===== config.mk =====
export PLATFORM = ihp-sg13g2
export DESIGN_NAME = packet_hex_streamer
export DESIGN_NICKNAME = d
export VERILOG_FILES = /design/src/rtl/packet_hex_streamer_pkg.sv /design/src/rtl/packet_hex_streamer_hex_nibble_encoder.sv /design/src/rtl/packet_hex_streamer.sv
export SDC_FILE = /design/constraint.sdc
export NUM_CORES = 1
export LEC_CHECK = 0
export BUFFER_PORTS_ARGS = -buffer_cell sg13g2_buf_2
export CORE_ASPECT_RATIO = 0.8
export CORE_MARGIN = 17
export CORE_UTILIZATION = 52
export CTS_CLUSTER_SIZE = 5
export DETAILED_ROUTE_END_ITERATION = 16
export PLACE_DENSITY = 0.78
export SETUP_SLACK_MARGIN = 0.05
export SYNTH_ARGS = -nofsm -noshare
export SYNTH_HDL_FRONTEND = slang
export SYNTH_SLANG_ARGS = --single-unit

===== constraint.sdc =====
create_clock -name clk -period 11.3 [get_ports clk]
set_input_delay 1.695 -clock clk [delete_from_list [all_inputs] [get_ports clk]]
set_output_delay 1.695 -clock clk [all_outputs]
set_load 0.02 [all_outputs]

===== src/rtl/packet_hex_streamer_pkg.sv =====
// Shared types and constants for the packet hex streamer.
// States, ASCII codes and packet byte-count helper.
package packet_hex_streamer_pkg;

    typedef enum logic [2:0] {
        IDLE    = 3'd0,
        LOAD    = 3'd1,
        EMIT_HI = 3'd2,
        EMIT_LO = 3'd3,
        CSUM_HI = 3'd4,
        CSUM_LO = 3'd5,
        TERM_CR = 3'd6,
        TERM_LF = 3'd7
    } state_t;

    localparam logic [7:0] ASCII_CR   = 8'h0D;
    localparam logic [7:0] ASCII_LF   = 8'h0A;
    localparam logic [7:0] ASCII_ZERO = 8'h30;
    localparam logic [7:0] ASCII_A    = 8'h41;

    function automatic int byte_count(input int bits);
        return bits / 8;
    endfunction

endpackage


===== src/rtl/packet_hex_streamer_hex_nibble_encoder.sv =====
// Combinational 4-bit value to uppercase ASCII hex character.
// 0-9 -> '0'-'9', 10-15 -> 'A'-'F'.
module hex_nibble_encoder
    import packet_hex_streamer_pkg::*;
(
    input  logic [3:0] nibble,
    output logic [7:0] ascii
);

    always_comb begin
        ascii = ASCII_ZERO + {4'h0, nibble};
        if (nibble > 4'd9) begin
            ascii = ASCII_A + {4'h0, nibble} - 8'd10;
        end
    end

endmodule


===== src/rtl/packet_hex_streamer.sv =====
// Buffers one packet and streams it MSB-first as hex or raw bytes
// with a trailing checksum over a valid/ready byte interface.
module packet_hex_streamer
    import packet_hex_streamer_pkg::*;
#(
    parameter int PACKET_SIZE = 256,
    parameter bit BINARY      = 1'b0
) (
    input  logic                   clk,
    input  logic                   reset,
    input  logic                   enable,
    input  logic [PACKET_SIZE-1:0] pkt_data,
    input  logic                   pkt_valid,
    output logic                   pkt_ready,
    output logic [7:0]             tx_byte,
    output logic                   tx_valid,
    input  logic                   tx_ready,
    output logic                   busy,
    output logic                   overrun,
    input  logic                   overrun_clr
);

    localparam int NB = byte_count(PACKET_SIZE);
    localparam int CW = (NB > 1) ? $clog2(NB) : 1;

    state_t                 state;
    logic [PACKET_SIZE-1:0] shadow;
    logic                   shadow_full;
    logic [PACKET_SIZE-1:0] shift;
    logic [PACKET_SIZE-1:0] shifted;
    logic [CW-1:0]          count;
    logic [7:0]             csum;
    logic [7:0]             csum_next;
    logic [3:0]             nibble;
    logic [7:0]             ascii;
    logic                   accept;
    logic                   take;
    logic                   drop;

    hex_nibble_encoder u_enc (
        .nibble (nibble),
        .ascii  (ascii)
    );

    assign accept    = tx_valid && tx_ready;
    // LOAD frees the shadow on this edge, so a same-cycle request fits.
    assign take      = enable && pkt_valid && (!shadow_full || state == LOAD);
    assign drop      = enable && pkt_valid && shadow_full && state != LOAD;
    assign pkt_ready = !shadow_full;
    assign busy      = (state != IDLE);

    // Character that follows the current one, prepared for the next edge.
    always_comb begin
        csum_next = csum + shift[PACKET_SIZE-1 -: 8];
        shifted   = shift << 8;
        nibble    = 4'h0;
        case (state)
            LOAD:    nibble = shadow[PACKET_SIZE-1 -: 4];
            EMIT_HI: nibble = shift[PACKET_SIZE-5 -: 4];
            EMIT_LO: nibble = (count == '0) ? csum_next[7:4]
                                            : shifted[PACKET_SIZE-1 -: 4];
            CSUM_HI: nibble = csum[3:0];
            default: nibble = 4'h0;
        endcase
    end

    always_ff @(posedge clk or posedge reset) begin
        if (reset) begin
            state       <= IDLE;
            shadow      <= '0;
            shadow_full <= 1'b0;
            shift       <= '0;
            count       <= '0;
            csum        <= '0;
            tx_byte     <= '0;
            tx_valid    <= 1'b0;
            overrun     <= 1'b0;
        end else begin
            if (drop) begin
                overrun <= 1'b1;
            end else if (overrun_clr) begin
                overrun <= 1'b0;
            end

            if (!enable) begin
                state       <= IDLE;
                tx_valid    <= 1'b0;
                shadow_full <= 1'b0;
            end else begin
                if (take) begin
                    shadow      <= pkt_data;
                    shadow_full <= 1'b1;
                end else if (state == LOAD) begin
                    shadow_full <= 1'b0;
                end

                case (state)
                    IDLE: begin
                        if (shadow_full) begin
                            state <= LOAD;
                        end
                    end
                    LOAD: begin
                        shift    <= shadow;
                        csum     <= '0;
                        count    <= CW'(NB - 1);
                        tx_byte  <= BINARY ? shadow[PACKET_SIZE-1 -: 8]
                                           : ascii;
                        tx_valid <= 1'b1;
                        state    <= EMIT_HI;
                    end
                    EMIT_HI: begin
                        if (accept) begin
                            if (BINARY) begin
                                csum  <= csum_next;
                                shift <= shifted;
                                if (count == '0) begin
                                    state   <= CSUM_HI;
                                    tx_byte <= csum_next;
                                end else begin
                                    count   <= count - 1'b1;
                                    tx_byte <= shifted[PACKET_SIZE-1 -: 8];
                                end
                            end else begin
                                state   <= EMIT_LO;
                                tx_byte <= ascii;
                            end
                        end
                    end
                    EMIT_LO: begin
                        if (accept) begin
                            csum    <= csum_next;
                            shift   <= shifted;
                            tx_byte <= ascii;
                            if (count == '0) begin
                                state <= CSUM_HI;
                            end else begin
                                count <= count - 1'b1;
                                state <= EMIT_HI;
                            end
                        end
                    end
                    CSUM_HI: begin
                        if (accept) begin
                            if (BINARY) begin
                                tx_valid <= 1'b0;
                                state    <= IDLE;
                            end else begin
                                tx_byte <= ascii;
                                state   <= CSUM_LO;
                            end
                        end
                    end
                    CSUM_LO: begin
                        if (accept) begin
                            tx_byte <= ASCII_CR;
                            state   <= TERM_CR;
                        end
                    end
                    TERM_CR: begin
                        if (accept) begin
                            tx_byte <= ASCII_LF;
                            state   <= TERM_LF;
                        end
                    end
                    TERM_LF: begin
                        if (accept) begin
                            tx_valid <= 1'b0;
                            state    <= IDLE;
                        end
                    end
                    default: begin
                        tx_valid <= 1'b0;
                        state    <= IDLE;
                    end
                endcase
            end
        end
    end

endmodule

==> results.yml, run 1 <==
global_routing:
  antenna_found_initial: 0
  track_usage_pct: 10.8
  grt_max_degree: 17
  grt_pass1_vias: 18899
  gr-total-overflow: 0
  grt_pass1_wl_um: 134000
die:
  initial_core_util_pct: 53.0
  die_width_um: 357
  ios: 274
  n_tap_cell: 0
  core_mm2: 0.0816
  die_area_mm2: 0.104
  placementRows: 67
  die_y_um: 292
critical_path:
  crit_top_cell: "buf_1"
  crit_chain: "buf_2, nand2_1, a21oi_1, buf_1, buf_1, buf_1, buf_1, buf_1, buf_1, mux2_1"
  worstPathMaxFanout: 8
  cp.arrival_ns: 3.77
  crit_path_end_kind: "flip-flop"
  crit_required_ns: 11.51
  crit-reg2reg-launch: "state[1]$_DFFE_PP0P_"
  start_kind: "primary input"
  slowest_delay_ns: 0.31
  cp_num_buf_inv: 7
  crit_path_top_delay_cell: "buf_1"
  startpoint: "enable"
  cp_top_family: "buffers and inverters"
  worst-setup-path-type: "in2reg"
timing:
  tightestPinTransition_ns: 0.901
  drv_fanout: 1
  fin_hold_ws_ns: 0.279
  final.period_utilization_pct: 31.5
  max_freq_ghz: 0.281
  max-slew-margin-rel_pct: 64.1
  clock_skew_ns: 0.0128
  hold_violations: 0
  fin_crit_ns: 3.56
  fin_setup_tns_ns: 0
  rsz0062_at_grt: "no"
  setup_viol: 0
  slew_violations: 0
clocking:
  root_buffer: "buf_16"
  cts_buffers: 125
  clkLatencyLatePin_ns: 0.35
  cts_sinks: 537
  postCtsSetupBuffers: 0
  cts_max_level: 4
  clk_pin_slew_ns: 0.02
  post_cts_resized: 0
  cts_hold_buffers: 0
  cts_tree: "done"
  clock_path_buffers: 3
yosys:
  syn-cell-area_mm2: 0.0433
  synthCells: 2217
  synth.yosys.seq_area_share_pct: 60.8
  synthesis.nets: 2479
  syn_area_per_cell_um2: 19.5
  ys.flop_type: "dfrbpq_1"
  yosysWarnings: 1
  yosysUniqueCellTypes: 36
  ys_seq_elements: 537
detailed_routing:
  dr_wl_metal4_um: 2720
  metal3_length_um: 39500
  wl_um: 86700
  post_drt_wl_per_cell_um: 31.7
  num_vias: 17858
  via_per_inst: 6.52
  drt-initial-drc-count: 1134
  detail-route-antenna-nets: 0
  drt_pre_antenna_iters: 5
  metal2_length_um: 44500
  drcViolationCount: 0
run_status:
  status: "finished with violations"
  violations: "max-fanout violations"
worst_hold_path:
  hold_class: "reg2reg"
  min-delay-start: "shift[127]$_DFFE_PP0P_"
finish:
  fin_nets: 2998
  diodes: 0
  drive_gt1_share_pct: 15.1
  syn_to_final_growth_pct: 20.9
  fin_cells: 2739
  layout_commonest_cell: "dfrbpq_1"
  final_cell_mix: "537 x dfrbpq_1, 374 x nand2_1, 304 x buf_1, 272 x buf_2, 264 x mux2_1"
placed_design:
  port_buffers: 272
  gp_congestion: 0.545
  dpl.hpwl_um: 64900
  dp_cells: 2609
power_and_ir_drop:
  power.static_leakage_nw: 2290
  ir_drop_v: 0.00166
  power_density_mw_per_mm2: 128
job:
  maxCapViolCount: 0
==> registers in the layout, summed over array words and instances, names as in the netlist, 3 cells and up <==
register and flops:
csum 8, tx_byte 6, shadow 256, shift 256, state 3, count 5
==> cells by family (layout without fill, tap and decap cells) <==
family / Yosys count / after routing / synth area share (%)
xor gates and xnor gates: 9 / 9 / 0.302
muxes: 265 / 265 / 11.1
AOI/OAI and AO/OA: 385 / 385 / 8.36
and+or+nand+nor: 808 / 808 / 15.6
DFF: 537 / 537 / 60.8
other: 1 / 1 / 0.0168
buffers and inverters: 212 / 734 / 3.86
==> worst paths after layout <==
kind,end,slack [ns],depth (start not counted)
setup / recovery,shadow[83]$_DFFE_PP0P_,7.74,10
hold / removal,shift[127]$_DFFE_PP0P_,0.28,2
setup reg to reg,shadow[83]$_DFFE_PP0P_,8.59,10
hold reg to reg,shift[127]$_DFFE_PP0P_,0.28,2
max in group asynchronous,shift[122]$_DFFE_PP0P_,7.83,10
min in group asynchronous,shadow[10]$_DFFE_PP0P_,1.60,2
==> tightest hold or removal path, delay by kind of cell (launching register included) <==
kind	cells	cell delay, ns
flip-flops	1	0.17
AO/OA/AOI/OAI	1	0.04
AND/OR/NAND/NOR	1	0.04
==> routing by layer <==
metal	vias up	part of all wire, %	global-route usage [%]
Metal1	9060	-	-
Metal2	8354	51	26.0
Metal3	440	46	17.7
Metal4	4	3.1	0.208
Metal5	-	0.017	0
==> per-stage QoR <==
stage          total power (W)  area (um2)  utilization (%)  setup WS, ns
6_report               0.00668       52300             64.1          7.74
5_1_grt                0.00690       52300             64.1          7.57
4_1_cts                0.00669       52300             64.1          7.78
3_5_place_dp           0.00435       46400             56.9          7.41
3_3_place_gp           0.00430       46400             56.9          7.49
2_1_floorplan          0.00419       43300                -         0.383
==> power breakdown <==
group	switching, W	internal, W
Sequential	0.000260	0.00342
Clock	0.000668	0.00166
Combinational	0.000353	0.000322
==> synth_stat cells (4+ instances only) <==
master | instances | area (um2)
xnor2_1 | 6 | 87.1
nand4_1 | 5 | 54.4
a21oi_1 | 172 | 1560
nand3_1 | 205 | 1860
and3_1 | 4 | 50.8
and2_1 | 158 | 1430
inv_1 | 27 | 147
buf_8 | 5 | 118
o21ai_1 | 171 | 1550
nand2_1 | 374 | 2710
nor3_1 | 11 | 99.8
nor4_2 | 5 | 109
a22oi_1 | 25 | 271
dfrbpq_1 | 537 | 26300
a221oi_1 | 7 | 102
mux2_1 | 264 | 4790
buf_1 | 145 | 1050
nand2b_1 | 8 | 72.6
nor2_1 | 22 | 160
a21o_1 | 7 | 88.9
buf_2 | 33 | 299
or2_1 | 5 | 45.4
==> layout make-up <==
type | count | area, um2
multi-input cells | 1467 | 15300
clock buffers | 130 | 5880
tie cells | 1 | 7.26
inverters | 28 | 154
flip-flops and latches | 537 | 26300
repair buffers | 576 | 4670
fillers | 3640 | 29300
No activity file was read; power rests on OpenSTA's default activity.
==> run 2, diff against run 1 <==
==> constraint.sdc (replaced) <==
create_clock -name clk -period 2.99 [get_ports clk]
set_input_delay 0.4485 -clock clk [delete_from_list [all_inputs] [get_ports clk]]
set_output_delay 0.4485 -clock clk [all_outputs]
set_load 0.02 [all_outputs]
==> run 2 against run 1 <==
  * The run still ends with max-fanout violations unresolved
  * Non-clock buffer count grew 18
  * Clock power grew to 3.8 times the previous value
  * Utilization grew 0.27 points
  * Global-route usage grew 0.054 points
  * Critical path depth shrank 1
  * Power grew to 3.8 times the previous value
  * Sequential share of layout area shrank 0.21 points
  * Critical path type is now reg2reg
  * Largest cell class unchanged
==> results.yml, run 2 (synthesis results as in run 1) <==
finish:
  fin_nets: 3016
  layout_commonest_cell: "dfrbpq_1"
  multi_input_comb_area_mm2: 0.0153
  nFillCells: 3607
  final_cell_mix: "537 x dfrbpq_1, 374 x nand2_1, 302 x buf_1, 288 x buf_2, 264 x mux2_1"
  drive_gt1_share_pct: 15.8
  syn_to_final_growth_pct: 21.4
  final_area_mm2: 0.0525
  diodes: 0
  top_regs: "shadow: 256 flops, shift: 256 flops, csum: 8 flops"
  regArea_mm2: 0.0263
timing:
  setup_slack_ns: 0.975
  final.period_utilization_pct: 67.4
  fin_setup_tns_ns: 0
  clock_skew_ns: 0.00790
  rsz0062_at_grt: "no"
  max_freq_ghz: 0.496
  slew_violations: 0
  drv_fanout: 1
  fin_crit_ns: 2.02
  max-slew-margin-rel_pct: 67.0
  setup_viol: 0
  tightestPinTransition_ns: 0.828
  hold_violations: 0
worst_hold_path:
  min-delay-start: "overrun_clr"
  whs_path_depth: 2
  hold_class: "in2reg"
clocking:
  cts_hold_buffers: 0
  clk_pin_slew_ns: 0.02
  postCtsSetupBuffers: 0
  cts_buffers: 125
  cts_sinks: 537
  post_cts_resized: 0
  cts_max_level: 4
  clock_path_buffers: 3
  clkLatencyLatePin_ns: 0.34
  cts_tree: "done"
  root_buffer: "buf_16"
detailed_routing:
  drcViolationCount: 0
  num_vias: 17972
  metal2_length_um: 44400
  wl_um: 87400
  drt-initial-drc-count: 1162
  drt_pre_antenna_iters: 4
  post_drt_wl_per_cell_um: 31.7
  dr_wl_metal4_um: 2600
  detail-route-antenna-nets: 0
  metal3_length_um: 40300
  via_per_inst: 6.52
placed_design:
  gp_congestion: 0.540
  placed_area_mm2: 0.0467
  place_ws_ns: 0.950
  port_buffers: 272
  dpl.hpwl_um: 65800
critical_path:
  cp_top_family: "compound AO/OA/AOI/OAI gates"
  cp.depth: 9
  crit_top_cell: "a221oi_1"
  worstPathMaxFanout: 8
  cp.arrival_ns: 2.23
  slowest_delay_ns: 0.30
  crit-reg2reg-launch: "csum[2]$_DFFE_PP0P_"
  crit_path_end_kind: "flip-flop"
  crit_chain: "a22oi_1, a221oi_1, a21o_2, a221oi_1, nor4_2, xnor2_1, a21oi_2, nor3_2, mux2_1"
  cp_num_buf_inv: 0
  crit_required_ns: 3.20
  r2r_cells: 9
  worst-setup-path-type: "reg2reg"
  start_kind: "flip-flop"
  startpoint: "csum[2]$_DFFE_PP0P_"
  crit_path_top_delay_cell: "a221oi_1"
die:
  die_y_um: 292
  initial_core_util_pct: 53.0
  die_area_mm2: 0.104
  die_width_um: 357
  core_mm2: 0.0816
  placementRows: 67
  ios: 274
  n_tap_cell: 0
global_routing:
  antenna_found_initial: 0
  gr-total-overflow: 0
  track_usage_pct: 10.8
  grt_pass1_wl_um: 135000
  grt_pass1_vias: 18887
  grt_max_degree: 17
power_and_ir_drop:
  power.static_leakage_nw: 2290
  ir_drop_v: 0.00816
  power_density_mw_per_mm2: 480
run_status:
  status: "finished with violations"
  violations: "max-fanout violations"
job:
  maxCapViolCount: 0
[run 2: per-layer routing]
layer	up-vias	global-route usage (%)	share of wire (%)
Metal1	9092	-	-
Metal2	8388	25.6	51
Metal3	481	18.2	46
Metal4	11	0.236	3.0
Metal5	-	0	0.13
[run 2: final cells by class]
class | instances | share of cell area (%)
Multi-Input combinational cell | 1467 | 29.1
Tie cell | 1 | 0.0138
Clock buffer | 130 | 11.2
Sequential cell | 537 | 50.1
Timing Repair Buffer | 594 | 9.29
Inverter | 28 | 0.318
[run 2: where the power goes]
| group | total, W | switching [W] | internal, W |
|---|---|---|---|
| logic | 0.00255 | 0.00132 | 0.00123 |
| registers | 0.0139 | 0.000974 | 0.0129 |
| clock network | 0.00878 | 0.00252 | 0.00626 |
| total | 0.0252 | 0.00481 | 0.0204 |
[run 2: final timing paths]
| check | to | slack, ns |
|---|---|---|
| max | tx_byte[6]$_DFFE_PP0P_ | 0.97 |
| min | overrun$_DFFE_PP0P_ | 0.27 |
| max reg2reg | tx_byte[6]$_DFFE_PP0P_ | 0.97 |
| min reg2reg | shift[139]$_DFFE_PP0P_ | 0.28 |
| max in group asynchronous | shadow[62]$_DFFE_PP0P_ | 1.71 |
| min in group asynchronous | shadow[136]$_DFFE_PP0P_ | 0.36 |
[run 2: stage by stage]
step	cells	hold slack [ns]	total power, W	util [%]
floorplan	2217	0.262	0.0155	-
global placement	2627	0.270	0.0162	57.2
detailed placement	2627	0.275	0.0164	57.2
CTS	2757	0.218	0.0253	64.4
global route	2757	0.210	0.0260	64.4
finish	2757	0.266	0.0252	64.4
==> run 3, diff against run 2 <==
--- a/config.mk
+++ b/config.mk
@@ -8,7 +8,7 @@
 export BUFFER_PORTS_ARGS = -buffer_cell sg13g2_buf_2
 export CORE_ASPECT_RATIO = 0.8
 export CORE_MARGIN = 17
-export CORE_UTILIZATION = 52
+export CORE_UTILIZATION = 55
 export CTS_CLUSTER_SIZE = 5
 export DETAILED_ROUTE_END_ITERATION = 16
 export PLACE_DENSITY = 0.78
==> constraint.sdc (replaced) <==
create_clock -name clk -period 1.94 [get_ports clk]
set_input_delay 0.291 -clock clk [delete_from_list [all_inputs] [get_ports clk]]
set_output_delay 0.291 -clock clk [all_outputs]
set_load 0.02 [all_outputs]
==> run 3 against run 2 <==
  * The flow still finishes with violations (max-fanout violations)
  * Clock-buffer cell count stayed put
  * Combinational power increased by 57%
  * Via count rose by 0.70%
  * Largest cell class unchanged
==> results.yml, run 3 (synthesis results as in run 1) <==
die:
  n_tap_cell: 0
  die_width_um: 348
  placementRows: 65
  initial_core_util_pct: 56.3
  die_area_mm2: 0.0990
  core_mm2: 0.0769
  die_y_um: 285
  ios: 274
timing:
  hold_violations: 0
  max_freq_ghz: 0.549
  fin_crit_ns: 1.82
  max-slew-margin-rel_pct: 85.4
  fin_setup_tns_ns: 0
  tightestPinTransition_ns: 0.367
  rsz0062_at_grt: "no"
  setup_slack_ns: 0.119
  final.period_utilization_pct: 93.8
  clock_skew_ns: 0.00831
  slew_violations: 0
  drv_fanout: 1
  fin_hold_ws_ns: 0.112
  setup_viol: 0
critical_path:
  crit_required_ns: 2.15
  start_kind: "flip-flop"
  worstPathMaxFanout: 7
  cp-endpoint: "tx_byte[2]$_DFFE_PP0P_"
  crit-reg2reg-launch: "shift[250]$_DFFE_PP0P_"
  r2r_cells: 11
  worst-setup-path-type: "reg2reg"
  reg2reg_slack_ns: 0.12
  startpoint: "shift[250]$_DFFE_PP0P_"
  crit_path_end_kind: "flip-flop"
  reg2reg_to: "tx_byte[2]$_DFFE_PP0P_"
  cp.arrival_ns: 2.03
detailed_routing:
  metal3_length_um: 39100
  metal2_length_um: 45200
  num_vias: 18098
  drt_pre_antenna_iters: 5
  drcViolationCount: 0
  highest_layer: "Metal4"
  wl_um: 86400
  drt-initial-drc-count: 1181
  via_per_inst: 6.45
  post_drt_wl_per_cell_um: 30.8
  detail-route-antenna-nets: 0
  dr_wl_metal4_um: 2020
placed_design:
  dpl.hpwl_um: 64800
  place_ws_ns: -0.0561
  placed_area_mm2: 0.0472
  port_buffers: 272
  dp_cells: 2668
  gp_congestion: 0.548
finish:
  top_regs: "shadow: 256 flops, shift: 256 flops, csum: 8 flops"
  drive_gt1_share_pct: 17.2
  layout_commonest_cell: "dfrbpq_1"
  syn_to_final_growth_pct: 22.9
  fin_cells: 2806
  final_area_mm2: 0.0532
  fin_nets: 3065
  diodes: 0
  nFillCells: 3208
  final_cell_mix: "533 x dfrbpq_1, 373 x nand2_1, 312 x buf_2, 311 x buf_1, 263 x mux2_1"
clocking:
  clkLatencyLatePin_ns: 0.34
  cts_max_level: 4
  cts_tree: "done"
  cts_sinks: 537
  cts_buffers: 125
  clk_pin_slew_ns: 0.02
  clock_path_buffers: 3
  root_buffer: "buf_16"
global_routing:
  grt_pass1_wl_um: 134000
  grt_max_degree: 17
  gr-total-overflow: 0
  grt_pass1_vias: 19041
  antenna_found_initial: 0
  track_usage_pct: 11.2
run_status:
  status: "finished with violations"
  violations: "max-fanout violations"
worst_hold_path:
  hold_class: "in2reg"
job:
  maxCapViolCount: 0
power_and_ir_drop:
  ir_drop_v: 0.0166
  power_density_mw_per_mm2: 734
  power.static_leakage_nw: 1970
run 3: cell types whose count changed in the layout (fill, tap and decap cells not counted), moves of 4 or more:
cell,before,now
dfrbpq_1,537,533
dfrbpq_2,0,4
buf_8,3,13
buf_2,288,312
buf_1,302,311
buf_4,2,7
run 3: report_power, final:
| part | total, W | switching [W] | internal, W |
|---|---|---|---|
| Clock | 0.0135 | 0.00389 | 0.00965 |
| Combinational | 0.00401 | 0.00206 | 0.00196 |
| Sequential | 0.0215 | 0.00153 | 0.0199 |
run 3: metal layers:
layer / GRT usage (%) / vias up
Metal5: 0 / -
Metal4: 0.125 / 0
Metal3: 18.4 / 377
Metal2: 27.4 / 8508
Metal1: - / 9213
run 3: what timing repair did:
item                                    in CTS  in global routing
setup buffers                                3                  5
resized for setup                            0                  8
hold buffers                                 0                  0
pin swaps                                    2                  5
endpoints found under the setup margin       6                  7
run 3: worst min-delay path by stage:
stage	startpoint	endpoint	slack [ns]	depth (start not counted)
after floorplan	shift[100]$_DFFE_PP0P_	shift[100]$_DFFE_PP0P_	0.26	2
after global placement	shift[95]$_DFFE_PP0P_	shift[95]$_DFFE_PP0P_	0.27	2
final	overrun_clr	overrun$_DFFE_PP0P_	0.11	2
after detailed placement	shift[22]$_DFFE_PP0P_	shift[22]$_DFFE_PP0P_	0.28	2
after global routing	overrun_clr	overrun$_DFFE_PP0P_	0.06	2
after CTS	overrun_clr	overrun$_DFFE_PP0P_	0.05	2
run 3: area by class of cell:
type	instances	area, um2	share of cell area, %
flip-flops and latches	537	26300	49.5
multi-input cells	1467	15300	28.8
clock buffers	130	5880	11.0
repair buffers	643	5520	10.4
inverters	28	167	0.314
tie cells	1	7.26	0.0136
run 3: worst max-delay path: stages, from the launching register on:
cell and delay (ns):
dfrbpq_2 0.21, a22oi_1 0.14, a221oi_1 0.12, buf_2 0.11, buf_1 0.08, a21o_1 0.12
nor4_2 0.17, mux2_2 0.24, nor4_2 0.18, nand4_1 0.18, nand4_1 0.08, a22oi_1 0.06
run 3: through the flow:
| step | utilization, % | total power [W] |
|---|---|---|
| 2_1_floorplan | - | 0.0239 |
| 3_3_place_gp | 61.4 | 0.0251 |
| 3_5_place_dp | 61.4 | 0.0254 |
| 4_1_cts | 69.1 | 0.0390 |
| 5_1_grt | 69.2 | 0.0403 |
| 6_report | 69.2 | 0.0390 |
